===== src/rtl/memory_stage_pkg.sv =====
// Shared pipeline types for the MEM stage: access FSM states and the MEM/WB bundle.
package memory_stage_pkg;

  localparam int DATA_W = 32;
  localparam int REG_W  = 5;

  typedef enum logic {
    IDLE   = 1'b0,
    ACCESS = 1'b1
  } mem_state_t;

  typedef struct packed {
    logic              writereg;
    logic [REG_W-1:0]  regdest;
    logic [DATA_W-1:0] wbvalue;
  } mem_wb_t;

endpackage


===== src/rtl/mem_access_fsm.sv =====
// Data-memory access FSM: captures a load/store, runs the req/ack handshake, raises the upstream stall.
// Optional MEM_TIMEOUT_EN abandons an access after TIMEOUT_CYCLES unacknowledged cycles and pulses o_err.
module mem_access_fsm #(
  parameter int DATA_W         = 32,
  parameter int REG_W          = 5,
  parameter int TIMEOUT_CYCLES = 16
) (
  input  logic              clock,
  input  logic              reset,
  input  logic              i_readmem,
  input  logic              i_writemem,
  input  logic [DATA_W-1:0] i_regb,
  input  logic              i_selwsource,
  input  logic [REG_W-1:0]  i_regdest,
  input  logic              i_writereg,
  input  logic [DATA_W-1:0] i_wbvalue,
  input  logic              i_mem_ack,
  output logic              o_mem_req,
  output logic              o_mem_we,
  output logic [DATA_W-1:0] o_mem_addr,
  output logic [DATA_W-1:0] o_mem_wdata,
  output logic              o_idle,
  output logic              o_start,
  output logic              o_done,
  output logic              o_stall,
  output logic [REG_W-1:0]  o_cap_regdest,
  output logic              o_cap_writereg,
  output logic              o_cap_selwsource,
  output logic              o_err
);
  import memory_stage_pkg::mem_state_t;
  import memory_stage_pkg::IDLE;
  import memory_stage_pkg::ACCESS;

  mem_state_t r_state;
  logic       w_start;
  logic       w_ack;
  logic       w_expire;
  logic       w_finish;

  assign w_start  = (r_state == IDLE) && (i_readmem || i_writemem);
  assign w_ack    = (r_state == ACCESS) && i_mem_ack;
  assign w_finish = w_ack || w_expire;

  always_ff @(posedge clock) begin
    if (reset) begin
      r_state          <= IDLE;
      o_mem_req        <= 1'b0;
      o_mem_we         <= 1'b0;
      o_mem_addr       <= '0;
      o_mem_wdata      <= '0;
      o_cap_regdest    <= '0;
      o_cap_writereg   <= 1'b0;
      o_cap_selwsource <= 1'b0;
    end else if (w_start) begin
      r_state          <= ACCESS;
      o_mem_req        <= 1'b1;
      o_mem_we         <= i_writemem;
      o_mem_addr       <= i_wbvalue;
      o_mem_wdata      <= i_regb;
      o_cap_regdest    <= i_regdest;
      // A store never writes back, even when readmem is also set.
      o_cap_writereg   <= i_writereg && !i_writemem;
      o_cap_selwsource <= i_selwsource;
    end else if (w_finish) begin
      r_state   <= IDLE;
      o_mem_req <= 1'b0;
    end
  end

  assign o_idle  = (r_state == IDLE);
  assign o_start = w_start;
  assign o_done  = w_ack;
  assign o_stall = !reset && (w_start || ((r_state == ACCESS) && !w_finish));

`ifdef MEM_TIMEOUT_EN
  localparam int CNT_W = $clog2(TIMEOUT_CYCLES + 1);

  logic [CNT_W-1:0] r_timeout_cnt;
  logic             r_err;

  // Expiry fires on the TIMEOUT_CYCLES-th unacknowledged ACCESS cycle; an ack that cycle wins.
  assign w_expire = (r_state == ACCESS) && !i_mem_ack &&
                    (r_timeout_cnt == CNT_W'(TIMEOUT_CYCLES - 1));

  always_ff @(posedge clock) begin
    if (reset) begin
      r_timeout_cnt <= '0;
      r_err         <= 1'b0;
    end else begin
      r_err <= w_expire;
      if (w_start) begin
        r_timeout_cnt <= '0;
      end else if ((r_state == ACCESS) && !i_mem_ack && !w_expire) begin
        r_timeout_cnt <= r_timeout_cnt + 1'b1;
      end
    end
  end

  assign o_err = r_err;
`else
  assign w_expire = 1'b0;
  assign o_err    = 1'b0;
`endif

endmodule


===== src/rtl/memory_stage.sv =====
// Pipeline MEM stage: pass-through of ALU results or load/store via mem_access_fsm, writeback muxing here.
// Define MEM_TIMEOUT_EN to enable the access timeout and mem_err pulse.
module memory_stage #(
  parameter int DATA_W         = memory_stage_pkg::DATA_W,
  parameter int REG_W          = memory_stage_pkg::REG_W,
  parameter int TIMEOUT_CYCLES = 16
) (
  input  logic              clock,
  input  logic              reset,
  input  logic              ex_mem_readmem,
  input  logic              ex_mem_writemem,
  input  logic [DATA_W-1:0] ex_mem_regb,
  input  logic              ex_mem_selwsource,
  input  logic [REG_W-1:0]  ex_mem_regdest,
  input  logic              ex_mem_writereg,
  input  logic [DATA_W-1:0] ex_mem_wbvalue,
  output logic              mem_req,
  output logic              mem_we,
  output logic [DATA_W-1:0] mem_addr,
  output logic [DATA_W-1:0] mem_wdata,
  input  logic [DATA_W-1:0] mem_rdata,
  input  logic              mem_ack,
  output logic              mem_if_stall,
  output logic              mem_wb_writereg,
  output logic [REG_W-1:0]  mem_wb_regdest,
  output logic [DATA_W-1:0] mem_wb_wbvalue,
  output logic              mem_err
);
  import memory_stage_pkg::mem_wb_t;

  logic             w_idle;
  logic             w_start;
  logic             w_done;
  logic [REG_W-1:0] w_cap_regdest;
  logic             w_cap_writereg;
  logic             w_cap_selwsource;
  mem_wb_t          r_mem_wb;

  mem_access_fsm #(
    .DATA_W         (DATA_W),
    .REG_W          (REG_W),
    .TIMEOUT_CYCLES (TIMEOUT_CYCLES)
  ) u_access_fsm (
    .clock            (clock),
    .reset            (reset),
    .i_readmem        (ex_mem_readmem),
    .i_writemem       (ex_mem_writemem),
    .i_regb           (ex_mem_regb),
    .i_selwsource     (ex_mem_selwsource),
    .i_regdest        (ex_mem_regdest),
    .i_writereg       (ex_mem_writereg),
    .i_wbvalue        (ex_mem_wbvalue),
    .i_mem_ack        (mem_ack),
    .o_mem_req        (mem_req),
    .o_mem_we         (mem_we),
    .o_mem_addr       (mem_addr),
    .o_mem_wdata      (mem_wdata),
    .o_idle           (w_idle),
    .o_start          (w_start),
    .o_done           (w_done),
    .o_stall          (mem_if_stall),
    .o_cap_regdest    (w_cap_regdest),
    .o_cap_writereg   (w_cap_writereg),
    .o_cap_selwsource (w_cap_selwsource),
    .o_err            (mem_err)
  );

  // Non-memory ops flow straight through; every other cycle issues a bubble unless an access completes.
  always_ff @(posedge clock) begin
    if (reset) begin
      r_mem_wb <= '0;
    end else if (w_done) begin
      r_mem_wb.writereg <= w_cap_writereg;
      r_mem_wb.regdest  <= w_cap_regdest;
      r_mem_wb.wbvalue  <= w_cap_selwsource ? mem_rdata : mem_addr;
    end else if (w_idle && !w_start) begin
      r_mem_wb.writereg <= ex_mem_writereg;
      r_mem_wb.regdest  <= ex_mem_regdest;
      r_mem_wb.wbvalue  <= ex_mem_wbvalue;
    end else begin
      r_mem_wb.writereg <= 1'b0;
    end
  end

  assign mem_wb_writereg = r_mem_wb.writereg;
  assign mem_wb_regdest  = r_mem_wb.regdest;
  assign mem_wb_wbvalue  = r_mem_wb.wbvalue;

endmodule


===== config.mk =====
export PLATFORM = ihp-sg13g2
export DESIGN_NAME = memory_stage
export DESIGN_NICKNAME = d
export VERILOG_FILES = /design/src/rtl/memory_stage_pkg.sv /design/src/rtl/mem_access_fsm.sv /design/src/rtl/memory_stage.sv
export SDC_FILE = /design/constraint.sdc
export NUM_CORES = 1
export LEC_CHECK = 0
export ABC_AREA = 1
export BUFFER_PORTS_ARGS = -buffer_cell sg13g2_buf_2
export CORE_MARGIN = 35
export CORE_UTILIZATION = 52
export DETAILED_ROUTE_END_ITERATION = 12
export GPL_TIMING_DRIVEN = 1
export PLACE_DENSITY = 0.89
export RECOVER_POWER = 50
export SYNTH_ARGS = -nofsm -noshare
export SYNTH_HDL_FRONTEND = slang
export SYNTH_SLANG_ARGS = --single-unit

===== constraint.sdc =====
create_clock -name clock -period 1.1 [get_ports clock]
set_input_delay 0.11 -clock clock [delete_from_list [all_inputs] [get_ports clock]]
set_output_delay 0.11 -clock clock [all_outputs]
set_load 0.01 [all_outputs]

==> flow_metrics.py, run 1 <==
metrics = {
    "critical_path": {
        "crit_arrival_ps": 1220,
        "end_kind": "flip-flop",
        "cp_max_fo": 8,
        "crit_type": "reg2reg",
        "crit_chain": "inv_2 > nor2b_2 > buf_8 > buf_8 > buf_8 > buf_4 > o21ai_1 > a21oi_1",
        "cp_slowest_cell": "dfrbpq_2",
        "start_kind": "flip-flop",
        "required_ps": 1250,
        "crit_path_frequent_cell": "buf_8",
        "critPathMaxStageDelay_ps": 200,
    },
    "detailed_routing": {
        "wl_metal3_um": 12850,
        "ant_nets": 0,
        "wirelength_um": 32240,
        "avgRoutedWirePerCell_um": 27.23,
        "num_vias": 6284,
        "detailedRoute.firstPassIterationCount": 4,
        "top_layer": "Metal4",
        "first_iter_violations": 446,
        "metal2Wirelength_um": 17750,
        "drt-vias-per-instance": 5.307,
        "dr_wl_metal4_um": 1636,
        "drc": 0,
    },
    "sta": {
        "clock_skew_ps": 3.473,
        "finalSetupViolations": 0,
        "hold_slack_ps": 31.06,
        "tns_ps": 0,
        "drv_fanout": 1,
        "min_period_over_period_pct": 97.20,
        "period_needed_ps": 1069,
        "timing.fmax_ghz": 0.9353,
        "maxSlewViolCount": 0,
        "final_hold_viol_count": 0,
        "rsz0062_at_grt": "yes",
        "tightest_slew_ps": 163.3,
        "slew-limit-headroom_pct": 93.49,
    },
    "global_route": {
        "grt_start_max_net_pins": 17,
        "grt_pass1_wl_um": 46070,
        "antenna_found_initial": 0,
        "grt_overflow": 0,
        "grt_pass1_vias": 6127,
        "track_usage_pct": 9.084,
    },
    "floorplanning": {
        "dieHeight_um": 212.8,
        "start_util_pct": 53.17,
        "die_area_um2": 45280,
        "design.core.area_um2": 19940,
        "dieWidth_um": 212.8,
        "n_tap_cell": 0,
        "row_count": 37,
        "io_pins": 214,
    },
    "run_status": {
        "status": "finished, violations left",
        "failed_checks": "max-fanout violations",
    },
    "power_and_ir_drop": {
        "power_w": 0.01107,
        "p_leak_nw": 408.0,
        "combinationalPowerShare_pct": 15.2,
        "max-vdd-ir-drop_mv": 10.28,
        "power_frac_clock_pct": 30.2,
        "power_density_nw_per_um2": 700.1,
        "seqPwrFrac_pct": 54.6,
        "netSwitchingFraction_pct": 19.73,
        "p_sw_w": 0.002184,
        "p_int_w": 0.008886,
    },
    "logic_synthesis": {
        "synth_xor_area_share_pct": 0,
        "synth_top_area_cell": "dfrbpq_1",
        "ys_warn_count": 1,
        "synth_cells": 718,
        "synthSimpleGateAreaFrac_pct": 25.16,
        "synth_common_cells": "nand2_1, dfrbpq_1, inv_1, o21ai_1, a21oi_1",
        "ys_top_cells_by_area": "dfrbpq_1, nand2_1, o21ai_1",
        "ys_ff_latch": 111,
        "synth_top_flop_cell": "dfrbpq_1",
        "avgSynthCellArea_um2": 14.77,
        "synth-seq-area-share_pct": 51.29,
        "syn_area_um2": 10600,
        "ys_types": 22,
        "synth.area.mux_share_pct": 0,
        "synth_compound_gate_area_share_pct": 12.58,
        "synth_comb_area_leader": "simple AND/OR/NAND/NOR gates",
        "netlist.area_leader.share_pct": 51.29,
        "synth.most_common_cell": "nand2_1",
    },
    "placed_design": {
        "dpl-instance-area_um2": 13810,
        "dp_hpwl_um": 24040,
        "place_congestion": 0.5597,
        "port_buffers": 212,
    },
    "clocking": {
        "cts.htree.levels": 4,
        "clockBufferDepth": 2,
        "cts-root-buf": "buf_8",
        "cts.clk_slew.worst_paths_ps": 30,
        "cts_made_buffers": 17,
        "cts_sinks": 111,
        "cts_tree": "built",
        "clk_latency_ps": 290,
    },
    "flow_run": {
        "maxCapViolCount": 0,
    },
    "cells_and_area": {
        "nNetsFinal": 1293,
        "fillCellCount": 752,
        "area_delta_synth_final_pct": 49.17,
        "drive_gt1_share_pct": 27.70,
        "fin_area_um2": 15810,
        "n_antenna_cell": 0,
    },
    "worst_hold_path": {
        "hp-class": "in2reg",
    },
}
critical path, delay by kind of cell (launching register included):
kind / cells / cell delay [ps]
buffers and inverters: 5 / 430
flip-flops: 1 / 200
AND/OR/NAND/NOR: 1 / 130
AO/OA/AOI/OAI: 2 / 180
path summary, 6_finish.rpt:
path,start,slack [ps],depth (start not counted),end
min,ex_mem_wbvalue[14],30,3,u_access_fsm.o_mem_addr[14]
max,u_access_fsm.r_state,30,8,u_access_fsm.o_mem_wdata[23]
max reg2reg,u_access_fsm.r_state,30,8,u_access_fsm.o_mem_wdata[23]
min reg2reg,mem_wb_regdest[3],300,2,mem_wb_regdest[3]
registers in the layout, summed over array words and instances, names as in the netlist, 5 cells and up:
name                        count
u_access_fsm.o_mem_wdata       32
u_access_fsm.o_mem_addr        32
mem_wb_regdest                  5
mem_wb_wbvalue                 32
u_access_fsm.o_cap_regdest      5
power groups by stage:
stage               logic, W  registers (W)  clock network (W)
finish               0.00168        0.00604            0.00335
global route         0.00184        0.00607            0.00351
detailed placement   0.00145        0.00608                  0
global placement     0.00141        0.00607                  0
floorplan           0.000691        0.00612                  0
CTS                  0.00162        0.00604            0.00338
layout make-up:
type	count	area [um2]	share of cell area, %
multi-input cells	471	4024	25.45
clock inverters	1	5.443	0.03442
flip-flops and latches	111	5440	34.40
tie cells	112	812.9	5.140
repair buffers	393	4344	27.47
inverters	79	439.1	2.777
clock buffers	17	749.3	4.738
placed cells by master (no fill, tap or decap):
cell,n
nand3_1,2
o21ai_1,75
nand2_2,33
dfrbpq_1,110
nand2b_1,32
nor3_1,1
buf_16,16
buf_8,26
nor2_1,68
a21oi_1,71
buf_2,237
buf_1,58
nand2_1,150
buf_4,5
inv_4,1
inv_2,2
inv_1,77
nor2_2,3
nand4_1,32
dlygate4sd3_1,68
dfrbpq_2,1
tiehi,111
nor3_2,2
tielo,1
a21oi_2,1
nor2b_2,1
layer usage:
| metal | up-vias | global-route usage, % |
|---|---|---|
| Metal5 | - | 0 |
| Metal4 | 0 | 0.2390 |
| Metal3 | 251 | 13.06 |
| Metal2 | 2843 | 24.23 |
| Metal1 | 3190 | - |
logic make-up after synthesis:
kind of cell / after synthesis
other cells: 2
simple gates: 324
flops: 111
compound gates: 147
buf+inv: 134
per-stage QoR:
stage	instances	utilization, %	worst slack [ps]
CTS	1184	78.94	15.29
detailed placement	1095	69.24	-216.3
finish	1184	79.32	30.78
floorplan	828	-	192.6
global route	1184	79.32	-6.483
global placement	1093	69.17	134.2
what timing repair did:
action	in CTS	in global routing
hold endpoints to repair	68	0
hold buffers	68	0
pin swaps	1	1
resized for setup	9	16
setup endpoints to repair	56	47
setup buffers	3	0
Note: power is estimated with default switching activity, not from simulation.
==> inputs of run 2 (changes only) <==
- CORE_UTILIZATION: 52 -> 53
- CTS_BUF_LIST: unset -> sg13g2_buf_2 sg13g2_buf_4 sg13g2_buf_8
- MAX_ROUTING_LAYER: unset -> Metal4
- PLACE_DENSITY: 0.89 -> 0.91
==> flow_metrics.py, run 2 (synthesis gave the netlist of run 1 again) <==
metrics = {
    "clocking": {
        "cts.clk_slew.worst_paths_ps": 30,
        "clockBufferDepth": 2,
        "cts_tree": "built",
        "clk_latency_ps": 230,
        "cts.htree.levels": 4,
        "cts_sinks": 111,
        "cts-root-buf": "buf_8",
        "cts_made_buffers": 17,
    },
    "run_status": {
        "status": "finished, violations left",
        "failed_checks": "max-fanout violations",
    },
    "cells_and_area": {
        "n_antenna_cell": 0,
        "nNetsFinal": 1231,
        "postLayoutCoreUtil_pct": 73.37,
        "stdcell_count": 1122,
        "drive_gt1_share_pct": 19.07,
        "layout_common_cells": "buf_1, nand2_1, buf_2",
        "final_common_cell": "buf_1",
        "area_delta_synth_final_pct": 32.91,
    },
    "power_and_ir_drop": {
        "p_sw_w": 0.001849,
        "netSwitchingFraction_pct": 19.54,
        "seqPwrFrac_pct": 63.8,
        "power_frac_clock_pct": 21.5,
        "max-vdd-ir-drop_mv": 11.76,
        "power_density_nw_per_um2": 671.5,
        "p_leak_nw": 391.2,
        "p_int_w": 0.007613,
        "combinationalPowerShare_pct": 14.7,
    },
    "detailed_routing": {
        "detailedRoute.firstPassIterationCount": 5,
        "avgRoutedWirePerCell_um": 25.34,
        "drc": 0,
        "num_vias": 5745,
        "first_iter_violations": 351,
        "metal2Wirelength_um": 15070,
        "dr_wl_metal4_um": 911,
        "wirelength_um": 28440,
        "drt-vias-per-instance": 5.120,
        "wl_metal3_um": 12450,
        "ant_nets": 0,
    },
    "sta": {
        "period_needed_ps": 1029,
        "slew-limit-headroom_pct": 92.77,
        "rsz0062_at_grt": "no",
        "drv_fanout": 1,
        "min_period_over_period_pct": 93.55,
        "final_hold_viol_count": 0,
        "maxSlewViolCount": 0,
        "tightest_slew_ps": 181.4,
        "timing.fmax_ghz": 0.9718,
        "tns_ps": 0,
        "finalSetupViolations": 0,
        "clock_skew_ps": 3.965,
    },
    "floorplanning": {
        "start_util_pct": 55.21,
        "dieHeight_um": 211.4,
        "die_area_um2": 44700,
        "row_count": 36,
        "io_pins": 214,
        "dieWidth_um": 211.4,
        "n_tap_cell": 0,
        "design.core.area_um2": 19200,
    },
    "placed_design": {
        "dp_hpwl_um": 24420,
        "port_buffers": 212,
        "dp_cells": 1101,
        "place_congestion": 0.7140,
    },
    "critical_path": {
        "rrSetupSlack_ps": 70,
        "r2r_cells": 7,
        "crit_type": "reg2reg",
        "required_ps": 1200,
        "crit_arrival_ps": 1130,
        "crit_chain": "inv_2 > nor2b_2 > buf_8 > buf_8 > buf_1 > o21ai_1 > a21oi_1",
        "end_kind": "flip-flop",
        "r2r-end": "u_access_fsm.o_mem_wdata[20]",
        "cp_slowest_cell": "dfrbpq_2",
        "crit_path_frequent_cell": "buf_8",
        "reg2reg_from": "u_access_fsm.r_state",
        "start_kind": "flip-flop",
        "critPathMaxStageDelay_ps": 200,
        "cp_max_fo": 8,
    },
    "flow_run": {
        "maxCapViolCount": 0,
    },
    "worst_hold_path": {
        "hp-class": "in2reg",
        "holdCritStartpoint": "ex_mem_regb[0]",
        "worstHoldPathCells": 3,
        "min_to": "u_access_fsm.o_mem_wdata[0]",
    },
    "global_route": {
        "antenna_found_initial": 0,
        "grt_start_max_net_pins": 17,
        "grt_overflow": 0,
        "grt_pass1_vias": 5686,
        "track_usage_pct": 11.33,
        "grt_pass1_wl_um": 41250,
    },
}
[run 2: cell count changes in the layout (fill, tap and decap cells not counted), moves of 10 or more]
cell,delta
buf_2,-104
dlygate4sd3_1,-68
buf_1,+116
buf_16,-16
buf_8,+10
[run 2: final cells by class]
class                   instances  area (um2)
flip-flops and latches        111        5440
fillers                       980        5113
clock buffers                  17       401.0
multi-input cells             471        4008
inverters                      79       433.6
clock inverters                 1       5.443
tie cells                     112       812.9
repair buffers                331        2990
[run 2: worst max-delay path by stage]
stage	start	end	slack [ps]
floorplan	u_access_fsm.r_state	mem_wb_wbvalue[0]	190
global placement	u_access_fsm.r_state	u_access_fsm.o_mem_wdata[14]	90
detailed placement	u_access_fsm.r_state	mem_wb_regdest[4]	-8
CTS	u_access_fsm.r_state	mem_if_stall	0.8
global route	u_access_fsm.r_state	u_access_fsm.o_mem_addr[27]	10
finish	u_access_fsm.r_state	u_access_fsm.o_mem_wdata[20]	70
[run 2: power by group through the flow]
stage	Clock, W	Sequential, W	Combinational, W
after CTS	0.00209	0.00604	0.00144
after floorplan	0	0.00612	0.000691
after global routing	0.00222	0.00606	0.00155
after detailed placement	0	0.00609	0.00143
final	0.00204	0.00603	0.00139
after global placement	0	0.00608	0.00138
[run 2: worst max-delay path, delay by kind of cell, from the launching register on]
| family | cells | cell delay, ps |
|---|---|---|
| AOI/OAI and AO/OA | 2 | 170 |
| buffers and inverters | 4 | 380 |
| DFF | 1 | 200 |
| and+or+nand+nor | 1 | 150 |
[run 2: repair_timing]
action                                  4_1_cts  5_1_grt
gates resized for setup                       2       14
endpoints found under the setup margin        3       38
hold buffers                                  0        0
setup buffers                                 1        2
cloned                                        0        0
pin swaps                                     1        2
[run 2: per-layer routing]
metal   part of all wire [%]  up-vias  global-route usage, %
Metal2                    53     2541                  20.45
Metal1                     -     3061                      -
Metal5                     0        -                      -
Metal4                   3.2        0                0.09609
Metal3                    44      143                  13.00
[run 2: metrics by stage]
stage                     total power (W)  instance area (um2)  hold slack (ps)  setup WS (ps)
after detailed placement         0.007517                13770            276.2         -7.625
after global routing             0.009825                14090            19.91          13.98
after floorplan                  0.006808                11400            209.0          192.6
after global placement           0.007459                13760            273.7          94.43
after CTS                        0.009562                14200            22.58         0.8357
final                            0.009462                14090            39.41          70.94
==> inputs of run 3 (changes only) <==
- CORE_UTILIZATION: 53 -> 52
- CTS_BUF_LIST: sg13g2_buf_2 sg13g2_buf_4 sg13g2_buf_8 -> unset
- PLACE_DENSITY: 0.91 -> 0.89
==> flow_metrics.py, run 3 (synthesis gave the netlist of run 1 again) <==
metrics = {
    "critical_path": {
        "cp_slowest_cell": "dfrbpq_2",
        "crit_chain": "inv_2 > nor2b_2 > buf_8 > buf_8 > buf_8 > buf_4 > o21ai_1 > a21oi_1",
        "start_kind": "flip-flop",
        "critPathMaxStageDelay_ps": 200,
        "r2r_cells": 8,
        "required_ps": 1250,
        "cp_max_fo": 8,
        "worst-path-stages": 8,
        "cp_top_family": "buffers and inverters",
        "cp_num_buf_inv": 5,
        "end_kind": "flip-flop",
        "crit_arrival_ps": 1220,
        "crit_type": "reg2reg",
        "crit_path_frequent_cell": "buf_8",
    },
    "global_route": {
        "grt_pass1_vias": 6181,
        "antenna_found_initial": 0,
        "track_usage_pct": 12.55,
        "grt_start_max_net_pins": 17,
        "grt_pass1_wl_um": 46210,
        "grt_overflow": 0,
    },
    "sta": {
        "clock_skew_ps": 4.049,
        "tns_ps": 0,
        "worst_slack_ps": 31.03,
        "maxSlewViolCount": 0,
        "rsz0062_at_grt": "yes",
        "finalSetupViolations": 0,
        "drv_fanout": 1,
        "period_needed_ps": 1069,
        "final_hold_viol_count": 0,
        "hold_slack_ps": 23.25,
        "timing.fmax_ghz": 0.9355,
        "slew-limit-headroom_pct": 93.37,
        "min_period_over_period_pct": 97.18,
        "tightest_slew_ps": 166.1,
    },
    "detailed_routing": {
        "detailedRoute.firstPassIterationCount": 4,
        "metal2Wirelength_um": 17440,
        "avgRoutedWirePerCell_um": 27.14,
        "drt-vias-per-instance": 5.328,
        "ant_nets": 0,
        "wirelength_um": 32140,
        "first_iter_violations": 411,
        "num_vias": 6308,
        "dr_wl_metal4_um": 1919,
        "drc": 0,
        "wl_metal3_um": 12780,
    },
    "cells_and_area": {
        "area_delta_synth_final_pct": 49.15,
        "n_antenna_cell": 0,
        "layout_common_cells": "buf_2, nand2_1, tiehi",
        "nNetsFinal": 1293,
        "final_common_cell": "buf_2",
        "drive_gt1_share_pct": 27.62,
        "fin_area_um2": 15810,
        "postLayoutCoreUtil_pct": 79.31,
    },
    "placed_design": {
        "port_buffers": 212,
        "place_ws_ps": -216.3,
        "dpl-instance-area_um2": 13810,
        "dp_hpwl_um": 24040,
        "place_congestion": 0.6978,
    },
    "clocking": {
        "clockBufferDepth": 2,
        "clk_latency_ps": 290,
        "cts-root-buf": "buf_8",
        "cts_tree": "built",
        "cts.htree.levels": 4,
        "cts_made_buffers": 17,
        "cts_sinks": 111,
        "cts.clk_slew.worst_paths_ps": 30,
    },
    "power_and_ir_drop": {
        "p_leak_nw": 408.4,
        "power_density_nw_per_um2": 700.0,
        "max-vdd-ir-drop_mv": 10.30,
    },
    "flow_run": {
        "maxCapViolCount": 0,
    },
    "floorplanning": {
        "row_count": 37,
        "die_area_um2": 45280,
        "io_pins": 214,
        "dieWidth_um": 212.8,
        "design.core.area_um2": 19940,
        "start_util_pct": 53.17,
        "dieHeight_um": 212.8,
        "n_tap_cell": 0,
    },
    "run_status": {
        "status": "finished, violations left",
        "failed_checks": "max-fanout violations",
    },
    "worst_hold_path": {
        "worstHoldPathCells": 3,
        "hp-class": "in2reg",
    },
}
-- run 3: worst reg2reg max path, stage delays in order, from the launching register on --
cell      delay (ps)
dfrbpq_2         200
inv_2             50
nor2b_2          130
buf_8            100
buf_8             90
buf_8             80
buf_4            110
o21ai_1           80
a21oi_1          100
-- run 3: final cells by class --
class | instances | area, um2
Clock inverter | 1 | 5.443
Inverter | 79 | 439.1
Tie cell | 112 | 812.9
Clock buffer | 17 | 749.3
Multi-Input combinational cell | 471 | 4024
Timing Repair Buffer | 393 | 4342
Sequential cell | 111 | 5440
Fill cell | 751 | 4126
-- run 3: power by group --
group	total [W]	switching, W	internal, W
Clock	0.00335	0.00117	0.00218
Sequential	0.00604	0.000148	0.00590
Combinational	0.00168	0.000865	0.000813
Total	0.0111	0.00218	0.00889
-- run 3: repair_timing --
| item | in CTS | in global routing |
|---|---|---|
| hold buffers | 68 | 0 |
| endpoints found under the setup margin | 56 | 47 |
| resized for setup | 9 | 15 |
| endpoints found under the hold margin | 68 | 0 |
| pin swaps | 1 | 1 |
| setup buffers | 3 | 0 |
-- run 3: metal layers --
| metal | track usage, % | part of all wire, % | vias to the layer above |
|---|---|---|---|
| Metal1 | - | - | 3191 |
| Metal2 | 24.14 | 54 | 2837 |
| Metal5 | - | 0 | - |
| Metal4 | 0.2772 | 6.0 | 0 |
| Metal3 | 13.08 | 40 | 280 |
-- run 3: final timing paths --
| check | start | slack [ps] | endpoint |
|---|---|---|---|
| worst max-delay path | u_access_fsm.r_state | 30 | u_access_fsm.o_mem_wdata[23] |
| worst min-delay path | ex_mem_wbvalue[17] | 20 | u_access_fsm.o_mem_addr[17] |
| worst max register to register | u_access_fsm.r_state | 30 | u_access_fsm.o_mem_wdata[23] |
| worst min register to register | mem_wb_regdest[0] | 290 | mem_wb_regdest[0] |
-- run 3: stage by stage --
step                      total power, W  std cells
after floorplan                 0.006808        828
after global placement          0.007477       1093
after detailed placement        0.007535       1095
after CTS                        0.01104       1184
after global routing             0.01141       1184
final                            0.01107       1184
